`config.mk`:
```
export PLATFORM = ihp-sg13g2
export DESIGN_NAME = dec_iq_stage
export DESIGN_NICKNAME = d
export VERILOG_FILES = /design/src/rtl/dec_iq_stage.sv
export SDC_FILE = /design/constraint.sdc
export NUM_CORES = 1
export LEC_CHECK = 0
export ABC_CLOCK_PERIOD_IN_PS = 2900
export BUFFER_PORTS_ARGS = -buffer_cell sg13g2_buf_2
export CAP_MARGIN = 20
export CORE_MARGIN = 20
export CORE_UTILIZATION = 53
export CTS_CLUSTER_DIAMETER = 80
export DETAILED_ROUTE_END_ITERATION = 8
export PLACE_DENSITY = 0.79
export SLEW_MARGIN = 20
export SYNTH_ARGS = -nofsm -noshare
export SYNTH_HDL_FRONTEND = slang
export SYNTH_SLANG_ARGS = --single-unit
```
`constraint.sdc`:
```
create_clock -name clk -period 2.9 [get_ports clk]
set_input_delay 0.58 -clock clk [delete_from_list [all_inputs] [get_ports clk]]
set_output_delay 0.58 -clock clk [all_outputs]
set_load 0.1 [all_outputs]
```
`src/rtl/dec_iq_stage.sv`:
```
// Decode / issue stage: circular instruction queue feeding a registered execute slot,
// with operand selection, load-use interlock and branch resolution against the fetch prediction.
module dec_iq_stage #(
    parameter int IQ_DEPTH = 4,
    parameter int BP_CHECK = 1
) (
    input  logic                        clk,
    input  logic                        rst_n,
    input  logic                        fe_valid,
    output logic                        fe_ready,
    input  logic [31:0]                 fe_pc,
    input  logic [31:0]                 fe_ir,
    input  logic                        fe_rv16,
    input  logic                        fe_pred_taken,
    output logic [4:0]                  rs1_addr,
    output logic [4:0]                  rs2_addr,
    input  logic [31:0]                 rs1v,
    input  logic [31:0]                 rs2v,
    input  logic                        flush,
    input  logic                        ex_ready,
    output logic                        ex_valid,
    output logic [31:0]                 ex_pc,
    output logic [31:0]                 ex_op1,
    output logic [31:0]                 ex_op2,
    output logic [2:0]                  ex_aluop,
    output logic [6:0]                  ex_aluop_sub,
    output logic [2:0]                  ex_mem_op,
    output logic                        ex_wr_reg,
    output logic [4:0]                  ex_rd,
    output logic                        ex_load,
    output logic                        ex_store,
    output logic                        ex_illegal,
    output logic [31:0]                 ex_wdata,
    output logic                        redirect,
    output logic [31:0]                 redirect_pc,
    output logic [$clog2(IQ_DEPTH):0]   iq_count
);
    localparam int PW = $clog2(IQ_DEPTH);
    localparam int CW = PW + 1;

    localparam logic [6:0] OPC_LOAD    = 7'b0000011;
    localparam logic [6:0] OPC_MISCMEM = 7'b0001111;
    localparam logic [6:0] OPC_IMM     = 7'b0010011;
    localparam logic [6:0] OPC_AUIPC   = 7'b0010111;
    localparam logic [6:0] OPC_STORE   = 7'b0100011;
    localparam logic [6:0] OPC_OP      = 7'b0110011;
    localparam logic [6:0] OPC_LUI     = 7'b0110111;
    localparam logic [6:0] OPC_BRANCH  = 7'b1100011;
    localparam logic [6:0] OPC_JALR    = 7'b1100111;
    localparam logic [6:0] OPC_JAL     = 7'b1101111;

    typedef struct packed {
        logic [31:0] pc;
        logic [31:0] ir;
        logic        rv16;
        logic        pred;
    } iq_entry_t;

    iq_entry_t       iq_mem [IQ_DEPTH];
    logic [PW-1:0]   rd_ptr, wr_ptr;
    logic [CW-1:0]   count;

    iq_entry_t       head;
    logic [31:0]     ir, i_imm, s_imm, b_imm, u_imm, link_inc, br_target;
    logic [2:0]      f3;
    logic            has_head, push, issue, stall, kill_q, mispredict, taken, pred_eff;
    logic            use_rs1, use_rs2, is_branch;
    logic [31:0]     d_op1, d_op2, d_wdata;
    logic [2:0]      d_aluop;
    logic [6:0]      d_sub;
    logic            d_wr, d_load, d_store, d_ill;

    assign head     = iq_mem[rd_ptr];
    assign ir       = head.ir;
    assign f3       = ir[14:12];
    assign has_head = (count != '0);
    assign iq_count = count;
    assign fe_ready = (count < CW'(IQ_DEPTH));
    assign rs1_addr = has_head ? ir[19:15] : 5'd0;
    assign rs2_addr = has_head ? ir[24:20] : 5'd0;

    assign i_imm    = {{20{ir[31]}}, ir[31:20]};
    assign s_imm    = {{20{ir[31]}}, ir[31:25], ir[11:7]};
    assign b_imm    = {{19{ir[31]}}, ir[31], ir[7], ir[30:25], ir[11:8], 1'b0};
    assign u_imm    = {ir[31:12], 12'd0};
    assign link_inc = head.rv16 ? 32'd2 : 32'd4;

    // NOTE: every signal assigned in always_comb gets a default first, otherwise a latch is inferred.
    always_comb begin
        d_op1     = '0;
        d_op2     = '0;
        d_wdata   = '0;
        d_aluop   = '0;
        d_sub     = '0;
        d_wr      = 1'b0;
        d_load    = 1'b0;
        d_store   = 1'b0;
        d_ill     = 1'b0;
        use_rs1   = 1'b0;
        use_rs2   = 1'b0;
        is_branch = 1'b0;
        case (ir[6:0])
            OPC_LOAD:    begin d_op1 = rs1v; d_op2 = i_imm; d_wr = 1'b1; d_load = 1'b1; use_rs1 = 1'b1; end
            OPC_IMM: begin
                d_op1   = rs1v;
                d_op2   = i_imm;
                d_aluop = f3;
                d_sub   = (f3 == 3'd1 || f3 == 3'd5) ? ir[31:25] : 7'd1;
                d_wr    = 1'b1;
                use_rs1 = 1'b1;
            end
            OPC_OP: begin
                d_op1   = rs1v;
                d_op2   = rs2v;
                d_aluop = f3;
                d_sub   = ir[31:25];
                d_wr    = 1'b1;
                use_rs1 = 1'b1;
                use_rs2 = 1'b1;
            end
            OPC_STORE:   begin d_op1 = rs1v; d_op2 = s_imm; d_wdata = rs2v; d_store = 1'b1; use_rs1 = 1'b1; use_rs2 = 1'b1; end
            OPC_LUI:     begin d_op1 = u_imm; d_wr = 1'b1; end
            OPC_AUIPC:   begin d_op1 = u_imm; d_op2 = head.pc; d_wr = 1'b1; end
            OPC_JAL:     begin d_op1 = head.pc; d_op2 = link_inc; d_wr = 1'b1; end
            OPC_JALR:    begin d_op1 = head.pc; d_op2 = link_inc; d_wr = 1'b1; use_rs1 = 1'b1; end
            OPC_BRANCH:  begin d_op1 = rs1v; d_op2 = rs2v; is_branch = 1'b1; use_rs1 = 1'b1; use_rs2 = 1'b1; end
            OPC_MISCMEM: ;
            default:     d_ill = 1'b1;
        endcase
    end

    always_comb begin
        taken = 1'b0;
        case (f3)
            3'b000:  taken = (rs1v == rs2v);
            3'b001:  taken = (rs1v != rs2v);
            3'b100:  taken = ($signed(rs1v) <  $signed(rs2v));
            3'b101:  taken = ($signed(rs1v) >= $signed(rs2v));
            3'b110:  taken = (rs1v <  rs2v);
            3'b111:  taken = (rs1v >= rs2v);
            default: taken = 1'b0;
        endcase
    end

    assign br_target  = head.pc + (taken ? b_imm : link_inc);
    assign pred_eff   = (BP_CHECK != 0) ? head.pred : 1'b0;
    assign stall      = ex_valid && ex_load && (ex_rd != 5'd0) &&
                        ((use_rs1 && ir[19:15] == ex_rd) || (use_rs2 && ir[24:20] == ex_rd));
    assign issue      = has_head && !stall && !flush && (!ex_valid || ex_ready);
    assign mispredict = issue && is_branch && (taken != pred_eff);
    assign push       = fe_valid && fe_ready;
    assign kill_q     = flush || mispredict;

    // NOTE: queue storage carries no reset; occupancy is governed entirely by the pointers and count.
    always_ff @(posedge clk) begin
        if (push && !kill_q) iq_mem[wr_ptr] <= '{pc: fe_pc, ir: fe_ir, rv16: fe_rv16, pred: fe_pred_taken};
    end

    // NOTE: sequential state uses non-blocking assignments so all registers update from pre-edge values.
    always_ff @(posedge clk or negedge rst_n) begin
        if (!rst_n) begin
            rd_ptr <= '0;
            wr_ptr <= '0;
            count  <= '0;
        end else if (kill_q) begin
            rd_ptr <= '0;
            wr_ptr <= '0;
            count  <= '0;
        end else begin
            if (push)  wr_ptr <= wr_ptr + PW'(1);
            if (issue) rd_ptr <= rd_ptr + PW'(1);
            case ({push, issue})
                2'b10:   count <= count + CW'(1);
                2'b01:   count <= count - CW'(1);
                default: count <= count;
            endcase
        end
    end

    always_ff @(posedge clk or negedge rst_n) begin
        if (!rst_n) begin
            ex_valid     <= 1'b0;
            ex_pc        <= '0;
            ex_op1       <= '0;
            ex_op2       <= '0;
            ex_aluop     <= '0;
            ex_aluop_sub <= '0;
            ex_mem_op    <= '0;
            ex_wr_reg    <= 1'b0;
            ex_rd        <= '0;
            ex_load      <= 1'b0;
            ex_store     <= 1'b0;
            ex_illegal   <= 1'b0;
            ex_wdata     <= '0;
            redirect     <= 1'b0;
            redirect_pc  <= '0;
        end else begin
            redirect <= mispredict;
            if (mispredict) redirect_pc <= br_target;
            if (flush) begin
                ex_valid <= 1'b0;
            end else if (issue) begin
                ex_valid     <= 1'b1;
                ex_pc        <= head.pc;
                ex_op1       <= d_op1;
                ex_op2       <= d_op2;
                ex_aluop     <= d_aluop;
                ex_aluop_sub <= d_sub;
                ex_mem_op    <= f3;
                ex_wr_reg    <= d_wr;
                ex_rd        <= ir[11:7];
                ex_load      <= d_load;
                ex_store     <= d_store;
                ex_illegal   <= d_ill;
                ex_wdata     <= d_wdata;
            end else if (ex_ready) begin
                ex_valid <= 1'b0;
            end
        end
    end
endmodule

```
-- Word-level counts from Yosys, hierarchy flattened
Memories as Yosys holds them, arrays and structs flattened.
Index checks and enable logic that the tools add are counted.
- memories: 1
- bits in latches: 0
- bits in read-only memories: 0
- bits in writable memories: 264
- bits in registers: 191
- memories (name ; words ; bits a word ; rd ports ; clocked after Yosys merged registers in ; wr ports ; RTL line ; text):
    iq_mem ; 4 ; 66 ; 1 ; 0 ; 1 ; 59 ; iq_entry_t iq_mem [IQ_DEPTH];
- $lt $le $gt $ge: 5
- div/mod/pow operators: 0
- reduce and logical (&&, ||, !) cells: 38
- multiply operators: 0
- muxes and demuxes: 29
- add/sub/neg operators: 5
- eq/ne operators: 22
- shifts and indexed selects: 0
- bitwise operators: 1
- operators with widths (kind ; count):
    case mux 32 bit (5 select lines) ; 1
    case mux 32 bit (3 select lines) ; 1
    greater-or-equal comparator 32 bit ; 2
    less-than comparator 32 bit ; 2
    2-to-1 mux 32 bit ; 2
    adder 32 bit ; 1
    == test 32 bit ; 1
    inequality test 32 bit ; 1
    == test 7 x 6 -> 1 bit, second input constant ; 3
    == test 7 bit, second input constant ; 3
    == test 7 x 5 -> 1 bit, second input constant ; 2
    case mux 7 bit (2 select lines) ; 1
    == test 3 bit, second input constant ; 4
    logical AND 1 bit ; 12
    2-to-1 mux 1 bit ; 12
    == test 5 bit ; 2
    2-to-1 mux 5 bit ; 2
    OR reduction 10 bit ; 1
    OR reduction 2 bit ; 5
    2-to-1 mux 3 bit ; 3
    nonzero test 3 bit ; 3
    2-to-1 mux 2 bit ; 4
    == test 7 x 2 -> 1 bit, second input constant ; 1
    == test 7 x 4 -> 1 bit, second input constant ; 1
    22 further kinds ; 30

-- Longest topological paths before layout
Gate-level depths: netlist (run 1).
An unclocked memory read counts as a cell.
- depth after elaboration: 18
- depth in mapped cells: 23
- mapped depth without buffers: 15

-- Worst setup path after synthesis (run 1)
Ideal clock, no wire load.
- kind: input to register
- start: in rs1v[14]
- end: reg redirect_pc[24]
- data required time: 2.779 ns
- slack: -0.105 ns
- arrival time: 2.885 ns
- stages on the path: 21
- path through: buf_4 xor2_1 nor4_2 and4_1 buf_2 nand4_1 o21ai_1 o21ai_1 a221oi_1 buf_2 and3_1 buf_4 o21ai_1 a221oi_1 buf_4 a21o_1 buf_2 nand4_1 mux2_1 a21oi_1 a21o_1
- word-level cells in the longest chain between the ends: 4
- RTL lines (what ; RTL line ; text):
    start: declaration ; 17 ; input logic [31:0] rs1v,
    greater-or-equal comparator 32 bit, or another cell as far along ; 140 ; 3'b111: taken = (rs1v >= rs2v);
    case mux 1 bit (6 select lines) (*) ; 134 ; case (f3)
    2-to-1 mux 32 bit / inequality test 1 bit (equally long branches) ; 145, 150 ;
    adder 32 bit / logical AND 1 bit (equally long branches) ; 145, 150 ;
    end signal: assignment ; 199 ; if (mispredict) redirect_pc <= br_target;
    end: declaration ; 35 ; output logic [31:0] redirect_pc,
Mark *: on every way between the ends. The rest lies on a longest branch, timed or not.
A chain may end at the register's enable or synchronous reset.

-- Worst setup path in the final report (run 1)
- start: in rs2v[13]
- end: reg redirect_pc[26]
- word-level cells in the longest chain between the ends: 4
- RTL lines (what ; RTL line ; text):
    start: declaration ; 18 ; input logic [31:0] rs2v,
    greater-or-equal comparator 32 bit, or another cell as far along ; 140 ;
    case mux 1 bit (6 select lines) (*) ; 134 ;
    2-to-1 mux 32 bit / inequality test 1 bit (equally long branches) ; 145, 150 ;
    adder 32 bit / logical AND 1 bit (equally long branches) ; 145, 150 ;
Marked as above.

==> results of run 1 <==
per-layer routing:
metal / vias up / global-route usage (%) / wire length (um)
Metal2: 9664 / 31.1 / 53800
Metal4: 27 / 0.554 / 6990
Metal5: - / 0 / 211
Metal1: 9801 / - / -
Metal3: 953 / 21.4 / 50500
power breakdown:
part	internal, mW	switching, mW	total [mW]
clock network	4.06	1.99	6.05
registers	11.8	1.08	12.8
logic	4.41	8.41	12.8
total	20.2	11.5	31.7
cell usage after synthesis (all sizes together):
| library cell | n |
|---|---|
| a21o | 40 |
| a21oi | 84 |
| a221oi | 44 |
| a22oi | 58 |
| and2 | 25 |
| and3 | 16 |
| and4 | 8 |
| buf | 244 |
| dfrbpq | 455 |
| inv | 65 |
| mux2 | 308 |
| mux4 | 63 |
| nand2 | 245 |
| nand2b | 41 |
| nand3 | 36 |
| nand3b | 7 |
| nand4 | 27 |
| nor2 | 60 |
| nor2b | 43 |
| nor3 | 26 |
| nor4 | 16 |
| o21ai | 180 |
| or2 | 18 |
| or3 | 5 |
| or4 | 5 |
| tiehi | 1 |
| xnor2 | 38 |
| xor2 | 23 |
how the worst min path moves through the flow:
stage	start	depth (start not counted)	slack, ns	endpoint
floorplan	iq_mem[3][46]$_DFFE_PP_	1	0.30	iq_mem[3][46]$_DFFE_PP_
global placement	ex_wdata[5]$_DFFE_PN0P_	2	0.27	ex_wdata[5]$_DFFE_PN0P_
detailed placement	ex_wdata[22]$_DFFE_PN0P_	2	0.28	ex_wdata[22]$_DFFE_PN0P_
CTS	ex_wdata[22]$_DFFE_PN0P_	2	0.28	ex_wdata[22]$_DFFE_PN0P_
global route	ex_wdata[20]$_DFFE_PN0P_	2	0.29	ex_wdata[20]$_DFFE_PN0P_
finish	ex_wdata[22]$_DFFE_PN0P_	2	0.28	ex_wdata[22]$_DFFE_PN0P_
worst register-to-register path: stages, from the launching register on:
cell and delay [ns]:
sg13g2_dfrbpq_1 0.24, sg13g2_buf_1 0.18, sg13g2_mux4_1 0.35, sg13g2_nor2b_1 0.13
sg13g2_and3_1 0.11, sg13g2_a221oi_1 0.23, sg13g2_buf_2 0.15, sg13g2_and3_1 0.17
sg13g2_o21ai_1 0.10, sg13g2_a221oi_1 0.15, sg13g2_buf_2 0.12, sg13g2_a21oi_2 0.12
sg13g2_buf_8 0.12, sg13g2_nor4_2 0.20, sg13g2_nor4_2 0.09, sg13g2_mux2_1 0.12
sg13g2_nand3b_1 0.09
cells in the final DEF, fill, tap and decap left out, drive strengths merged:
cell	instances
dfrbpq	455
nand4	27
and4	8
inv	71
a21o	40
a221oi	44
or3	5
tiehi	264
a22oi	58
o21ai	180
buf	963
mux4	63
mux2	308
a21oi	84
and3	16
nor4	16
nor3	26
or4	5
or2	18
xor2	23
and2	25
nand2	245
xnor2	38
nand2b	41
nor2	60
nand3	36
nor2b	43
nand3b	7
stage by stage:
| stage | instance area, um2 | hold WS, ns | std cells |
|---|---|---|---|
| 2_1_floorplan | 45300 | 0.297 | 2444 |
| 3_3_place_gp | 49900 | 0.273 | 3036 |
| 3_5_place_dp | 49900 | 0.275 | 3036 |
| 4_1_cts | 53800 | 0.283 | 3133 |
| 5_1_grt | 54800 | 0.293 | 3169 |
| 6_report | 54800 | 0.279 | 3169 |
repair_timing:
action,CTS,global route
endpoints found under the setup margin,263,333
gates cloned,0,0
setup buffers,10,40
gates resized for setup,11,105
pin swaps,14,68
kinds of logic (layout without fill, tap and decap cells):
group | count (synthesis) | after routing | share of synthesized area (%)
AO/OA/AOI/OAI | 406 | 406 | 9.66
XOR/XNOR | 61 | 61 | 2.05
buffers and inverters | 309 | 1034 | 6.74
flip-flops | 455 | 455 | 51.5
multiplexers | 371 | 371 | 18.5
other | 1 | 264 | 0.0168
AND/OR/NAND/NOR | 578 | 578 | 11.6
cell type report:
class,instances,area (um2)
clock inverters,6,38.1
repair buffers,882,8200
multi-input cells,1416,18300
flip-flops and latches,455,22300
inverters,65,361
fillers,3447,25100
clock buffers,81,3670
tie cells,264,1920
==> impl_metrics.json, run 1 <==
{
  "num_antenna_cells": 0,
  "synth-seq-cells": 455,
  "nNetsFinal": 3294,
  "synth-seq-area-share_pct": 51.5,
  "numCtsBuffers": 75,
  "crit_family": "simple AND/OR/NAND/NOR gates",
  "wire_length_of_the_first_global_routing_pass_mm": 158,
  "final.setup_skew_ns": 0.00960,
  "syn_to_final_growth_pct": 26.5,
  "ff2ff_path_depth": 16,
  "largest_register_ff_count": 264,
  "place.detailed.hpwl_mm": 87.6,
  "cp_num_buf_inv": 4,
  "critical-path-max-stage-delay_ns": 0.25,
  "cts_hold_repair.buffers": 0,
  "timing.rr.start": "rd_ptr[0]$_DFFE_PN0P_",
  "synth_area_um2": 43300,
  "finalWorstPathRequiredPeriod_ns": 3.06,
  "kind_of_launch_point_of_the_worst_setup_path": "primary input",
  "worstPathCellList": "buf_8 > nor2b_2 > nor4_2 > and4_2 > nand4_1 > o21ai_1 > o21ai_1 > a221oi_1 > buf_2 > and3_1 > o21ai_1 > a221oi_1 > buf_2 > a21oi_2 > buf_8 > nor4_2 > nor4_2 > mux2_1 > nand3b_1",
  "critical_path.reg2reg.endpoint": "redirect_pc[26]$_DFFE_PN0P_",
  "worstMarginPinSlew_ns": 0.526,
  "final_hold_viol_count": 0,
  "crit_type": "primary input to flip-flop",
  "initialDrtViolationCount": 1491,
  "wl_per_cell_um": 35.2,
  "grt_antenna_before_repair": 0,
  "post-route-drc-count": 0,
  "synthDistinctLibCells": 41,
  "clock-sinks": 455,
  "gp_congestion": 0.593,
  "tritoncts_clock_tree": "done",
  "report.final.slew_viol_count": 0,
  "firstDrtPassIters": 5,
  "crit_cells": 19,
  "num_vias": 20445,
  "grt_setup_unrepaired": "true",
  "totalPowerFinal_mw": 31.7,
  "power.density_nw_per_um2": 579,
  "p_leak_nw": 2020,
  "floorplan.initialDensity_pct": 54.2,
  "avgViaCountPerCell": 6.45,
  "violations": "fanout limit, setup timing",
  "die_w_um": 326,
  "setup_slack_ns": -0.157,
  "die_ar_um2": 106000,
  "worst-endpoint-required_ns": 3.09,
  "insertion_delay_ns": 0.32,
  "globalRouteTotalUtil_pct": 13.0,
  "core.rowCount": 74,
  "post-synth-top-area-cell": "sg13g2_dfrbpq_1",
  "cts_root_buffer": "sg13g2_buf_16",
  "preCtsSetupSlack_ns": -0.547,
  "synth_top_area_share_pct": 51.5,
  "ratio_of_cells_with_drive_above_1_in_the_final_layout_pct": 18.8,
  "worst-endpoint-arrival_ns": 3.25,
  "top_register": "iq_mem",
  "grt_start_max_net_pins": 17,
  "floorplan.die.height_um": 326,
  "crit_path_end": "redirect_pc[26]$_DFFE_PN0P_",
  "top_level_ports": 333,
  "max-vdd-ir-drop_uv": 13500,
  "netlist_top_cells_area": "sg13g2_dfrbpq_1, sg13g2_mux2_1, sg13g2_mux4_1",
  "fmax_ghz": 0.327,
  "final_core_util_pct": 68.5,
  "timing.critical_path.fanout_max": 7,
  "slew-limit-headroom_pct": 79.0,
  "route.final.wire_length_mm": 111,
  "report.final.setup_viol": 77,
  "cap_viol_max_count": 0,
  "cts_max_level": 4,
  "post_synth_inst_count": 2181,
  "synth-warning-count": 1,
  "port_buffers": 332,
  "drtAntennaViolNets": 0,
  "core_area_um2": 79900,
  "tap-cell-count": 0,
  "r2r_slack_ns": 0.09,
  "worstHoldPathType": "flip-flop to flip-flop",
  "finalCritPeriodShare_pct": 105,
  "clock_path_buffers": 3,
  "globalRouteOverflowTotal": 0,
  "synth_area_per_cell_um2": 19.8,
  "vias_in_the_first_global_route": 20047,
  "pins_over_their_fanout_limit": 1,
  "worst_path_max_delay_cell": "sg13g2_and4_2",
  "outcome": "finished with violations",
  "worst_setup_path_end_kind": "flip-flop",
  "cts.clk_slew.worst_paths_ns": 0.02,
  "setup_tns_ns": -4.02,
  "critical_path.startpoint": "rs2v[13]"
}
No activity file was read; power rests on OpenSTA's default activity.
==> inputs of run 2 (changes only) <==
- CORE_UTILIZATION: 53 -> 30
- HOLD_SLACK_MARGIN: not set -> 0.08
- PLACE_DENSITY: 0.79 -> not set
==> impl_metrics.json, run 2 (synthesized netlist as in run 1, its figures left out) <==
{
  "outcome": "finished with violations",
  "violations": "fanout limit, setup timing",
  "place.detailed.hpwl_mm": 96.7,
  "grt_start_max_net_pins": 17,
  "dr_wl_metal4_mm": 2.88,
  "floorplan.die.height_um": 420,
  "gp_congestion": 0.552,
  "p_leak_nw": 5760,
  "fin_worst_hold_slack_ns": 0.282,
  "cts.clk_slew.worst_paths_ns": 0.02,
  "timing.critical_path.fanout_max": 7,
  "numCtsBuffers": 77,
  "worst-endpoint-required_ns": 3.12,
  "n_fill_cell": 8541,
  "slew-limit-headroom_pct": 76.7,
  "worstHoldPathType": "flip-flop to flip-flop",
  "cap_viol_max_count": 0,
  "grt_setup_unrepaired": "true",
  "num_vias": 19620,
  "min_delay_path_depth": 2,
  "worstPathCellList": "buf_16 > xor2_1 > nor4_2 > buf_2 > nand4_1 > a21oi_1 > o21ai_1 > and3_1 > a221oi_1 > buf_1 > nand3_1 > xnor2_1 > or3_1 > buf_2 > inv_4 > nor2_2 > nand4_1 > buf_4 > buf_1 > buf_8 > buf_8 > mux2_1",
  "num_antenna_cells": 0,
  "grt_antenna_before_repair": 2,
  "globalRouteTotalUtil_pct": 8.45,
  "drtAntennaViolNets": 0,
  "route.final.wire_length_mm": 119,
  "worst_hold_startpoint": "ex_pc[11]$_DFFE_PN0P_",
  "cts_root_buffer": "sg13g2_buf_16",
  "wl_per_cell_um": 37.0,
  "metal3_wirelength_mm": 56.6,
  "vias_in_the_first_global_route": 20217,
  "max-vdd-ir-drop_uv": 13700,
  "preCtsSetupSlack_ns": -0.500,
  "fmax_ghz": 0.333,
  "final.setup_skew_ns": 0.0191,
  "dpl_cell_area_um2": 50700,
  "most_used_cells_in_the_layout_excluding_fill_and_tap_cells": "sg13g2_dfrbpq_1, sg13g2_buf_1, sg13g2_buf_2",
  "critical_path.reg2reg.endpoint": "iq_mem[3][34]$_DFFE_PP_",
  "top_level_ports": 333,
  "clock-sinks": 455,
  "r2r_slack_ns": 0.13,
  "worst_hold_path.endpoint": "ex_pc[11]$_DFFE_PN0P_",
  "pins_over_their_fanout_limit": 1,
  "initialDrtViolationCount": 1085,
  "globalRouteOverflowTotal": 0,
  "firstDrtPassIters": 5,
  "worst_path_max_delay_cell": "sg13g2_nor4_2",
  "worst-endpoint-arrival_ns": 3.23,
  "syn_to_final_growth_pct": 31.1,
  "port_buffers": 332,
  "setup_tns_ns": -5.40,
  "core_area_um2": 142000,
  "timing.rr.start": "rd_ptr[0]$_DFFE_PN0P_",
  "cts_max_level": 4,
  "power.density_nw_per_um2": 568,
  "tritoncts_clock_tree": "done",
  "setup_slack_ns": -0.103,
  "critical-path-max-stage-delay_ns": 0.22,
  "nNetsFinal": 3339,
  "floorplan.initialDensity_pct": 30.5,
  "finalCritPeriodShare_pct": 104,
  "layout.cells.most_common": "sg13g2_dfrbpq_1",
  "layout.cell_area.non_filler_um2": 56800,
  "wire_length_of_the_first_global_routing_pass_mm": 166,
  "report.final.setup_viol": 179,
  "kind_of_launch_point_of_the_worst_setup_path": "primary input",
  "die_w_um": 420,
  "final_hold_viol_count": 0,
  "wl_metal2_mm": 59.4,
  "ff2ff_path_depth": 19,
  "avgViaCountPerCell": 6.10,
  "insertion_delay_ns": 0.34,
  "largest_register_ff_count": 264,
  "report.final.slew_viol_count": 0,
  "die_ar_um2": 176000,
  "worstMarginPinSlew_ns": 0.584,
  "top_register": "iq_mem",
  "cts_hold_repair.buffers": 0,
  "post-route-drc-count": 0,
  "finalWorstPathRequiredPeriod_ns": 3.00,
  "crit_type": "primary input to flip-flop",
  "core.rowCount": 99,
  "ratio_of_cells_with_drive_above_1_in_the_final_layout_pct": 19.9,
  "clock_path_buffers": 3,
  "worst_setup_path_end_kind": "flip-flop",
  "tap-cell-count": 0
}
## run 2: cell types whose count changed in the layout (fill, tap and decap cells not counted), sizes merged
cell / previous run / this run
inv: 71 / 70
buf: 963 / 1010
## run 2: layout make-up
cell class	instances	area (um2)	area share, %
sequential	455	22300	39.3
multi-input combinational	1416	18200	32.1
timing repair buffer	925	10100	17.8
clock buffer	85	3810	6.72
tie	264	1920	3.38
inverter	65	361	0.636
clock inverter	5	30.8	0.0543
## run 2: worst max path at each step
stage	to	slack [ns]	startpoint	cells after the start
2_1_floorplan	redirect_pc[16]$_DFFE_PN0P_	-0.05	rs1v[13]	21
3_3_place_gp	redirect_pc[16]$_DFFE_PN0P_	-0.44	rs1v[25]	19
3_5_place_dp	redirect_pc[28]$_DFFE_PN0P_	-0.50	rs1v[25]	20
4_1_cts	redirect_pc[22]$_DFFE_PN0P_	0.002	rs1v[24]	20
5_1_grt	iq_mem[1][31]$_DFFE_PP_	-0.18	rs1v[24]	21
6_report	iq_mem[3][34]$_DFFE_PP_	-0.10	rs1v[24]	22
## run 2: timing repair
item                                    CTS  global route
endpoints found under the setup margin  213           370
setup buffers                             3            50
endpoints found under the hold margin     0             0
pin swaps                                 5            48
gates resized for setup                   3           167
## run 2: metrics by stage
stage,utilization [%],instances,total power [mW]
after CTS,38.4,3170,32.0
after global placement,35.7,3077,25.5
after global routing,39.9,3215,33.6
final,39.9,3215,32.2
after floorplan,-,2444,21.5
after detailed placement,35.7,3077,25.7
## run 2: power by group
group / internal (mW) / switching (mW)
Sequential: 11.8 / 0.916
Clock: 4.21 / 2.03
Combinational: 4.63 / 8.70
## run 2: layer usage
metal | up-vias | global-route usage [%] | share of wire, %
Metal4 | 11 | 0.118 | 2.4
Metal1 | 9894 | - | -
Metal3 | 426 | 14.7 | 48
Metal5 | - | 0 | 0.042
Metal2 | 9289 | 19.3 | 50
## run 2: critical path: cells and delay by family
family / cells / cell delay, ns
mux: 1 / 0.13
simple gates: 7 / 0.96
buf+inv: 9 / 0.86
compound gates: 3 / 0.45
xor+xnor: 2 / 0.25
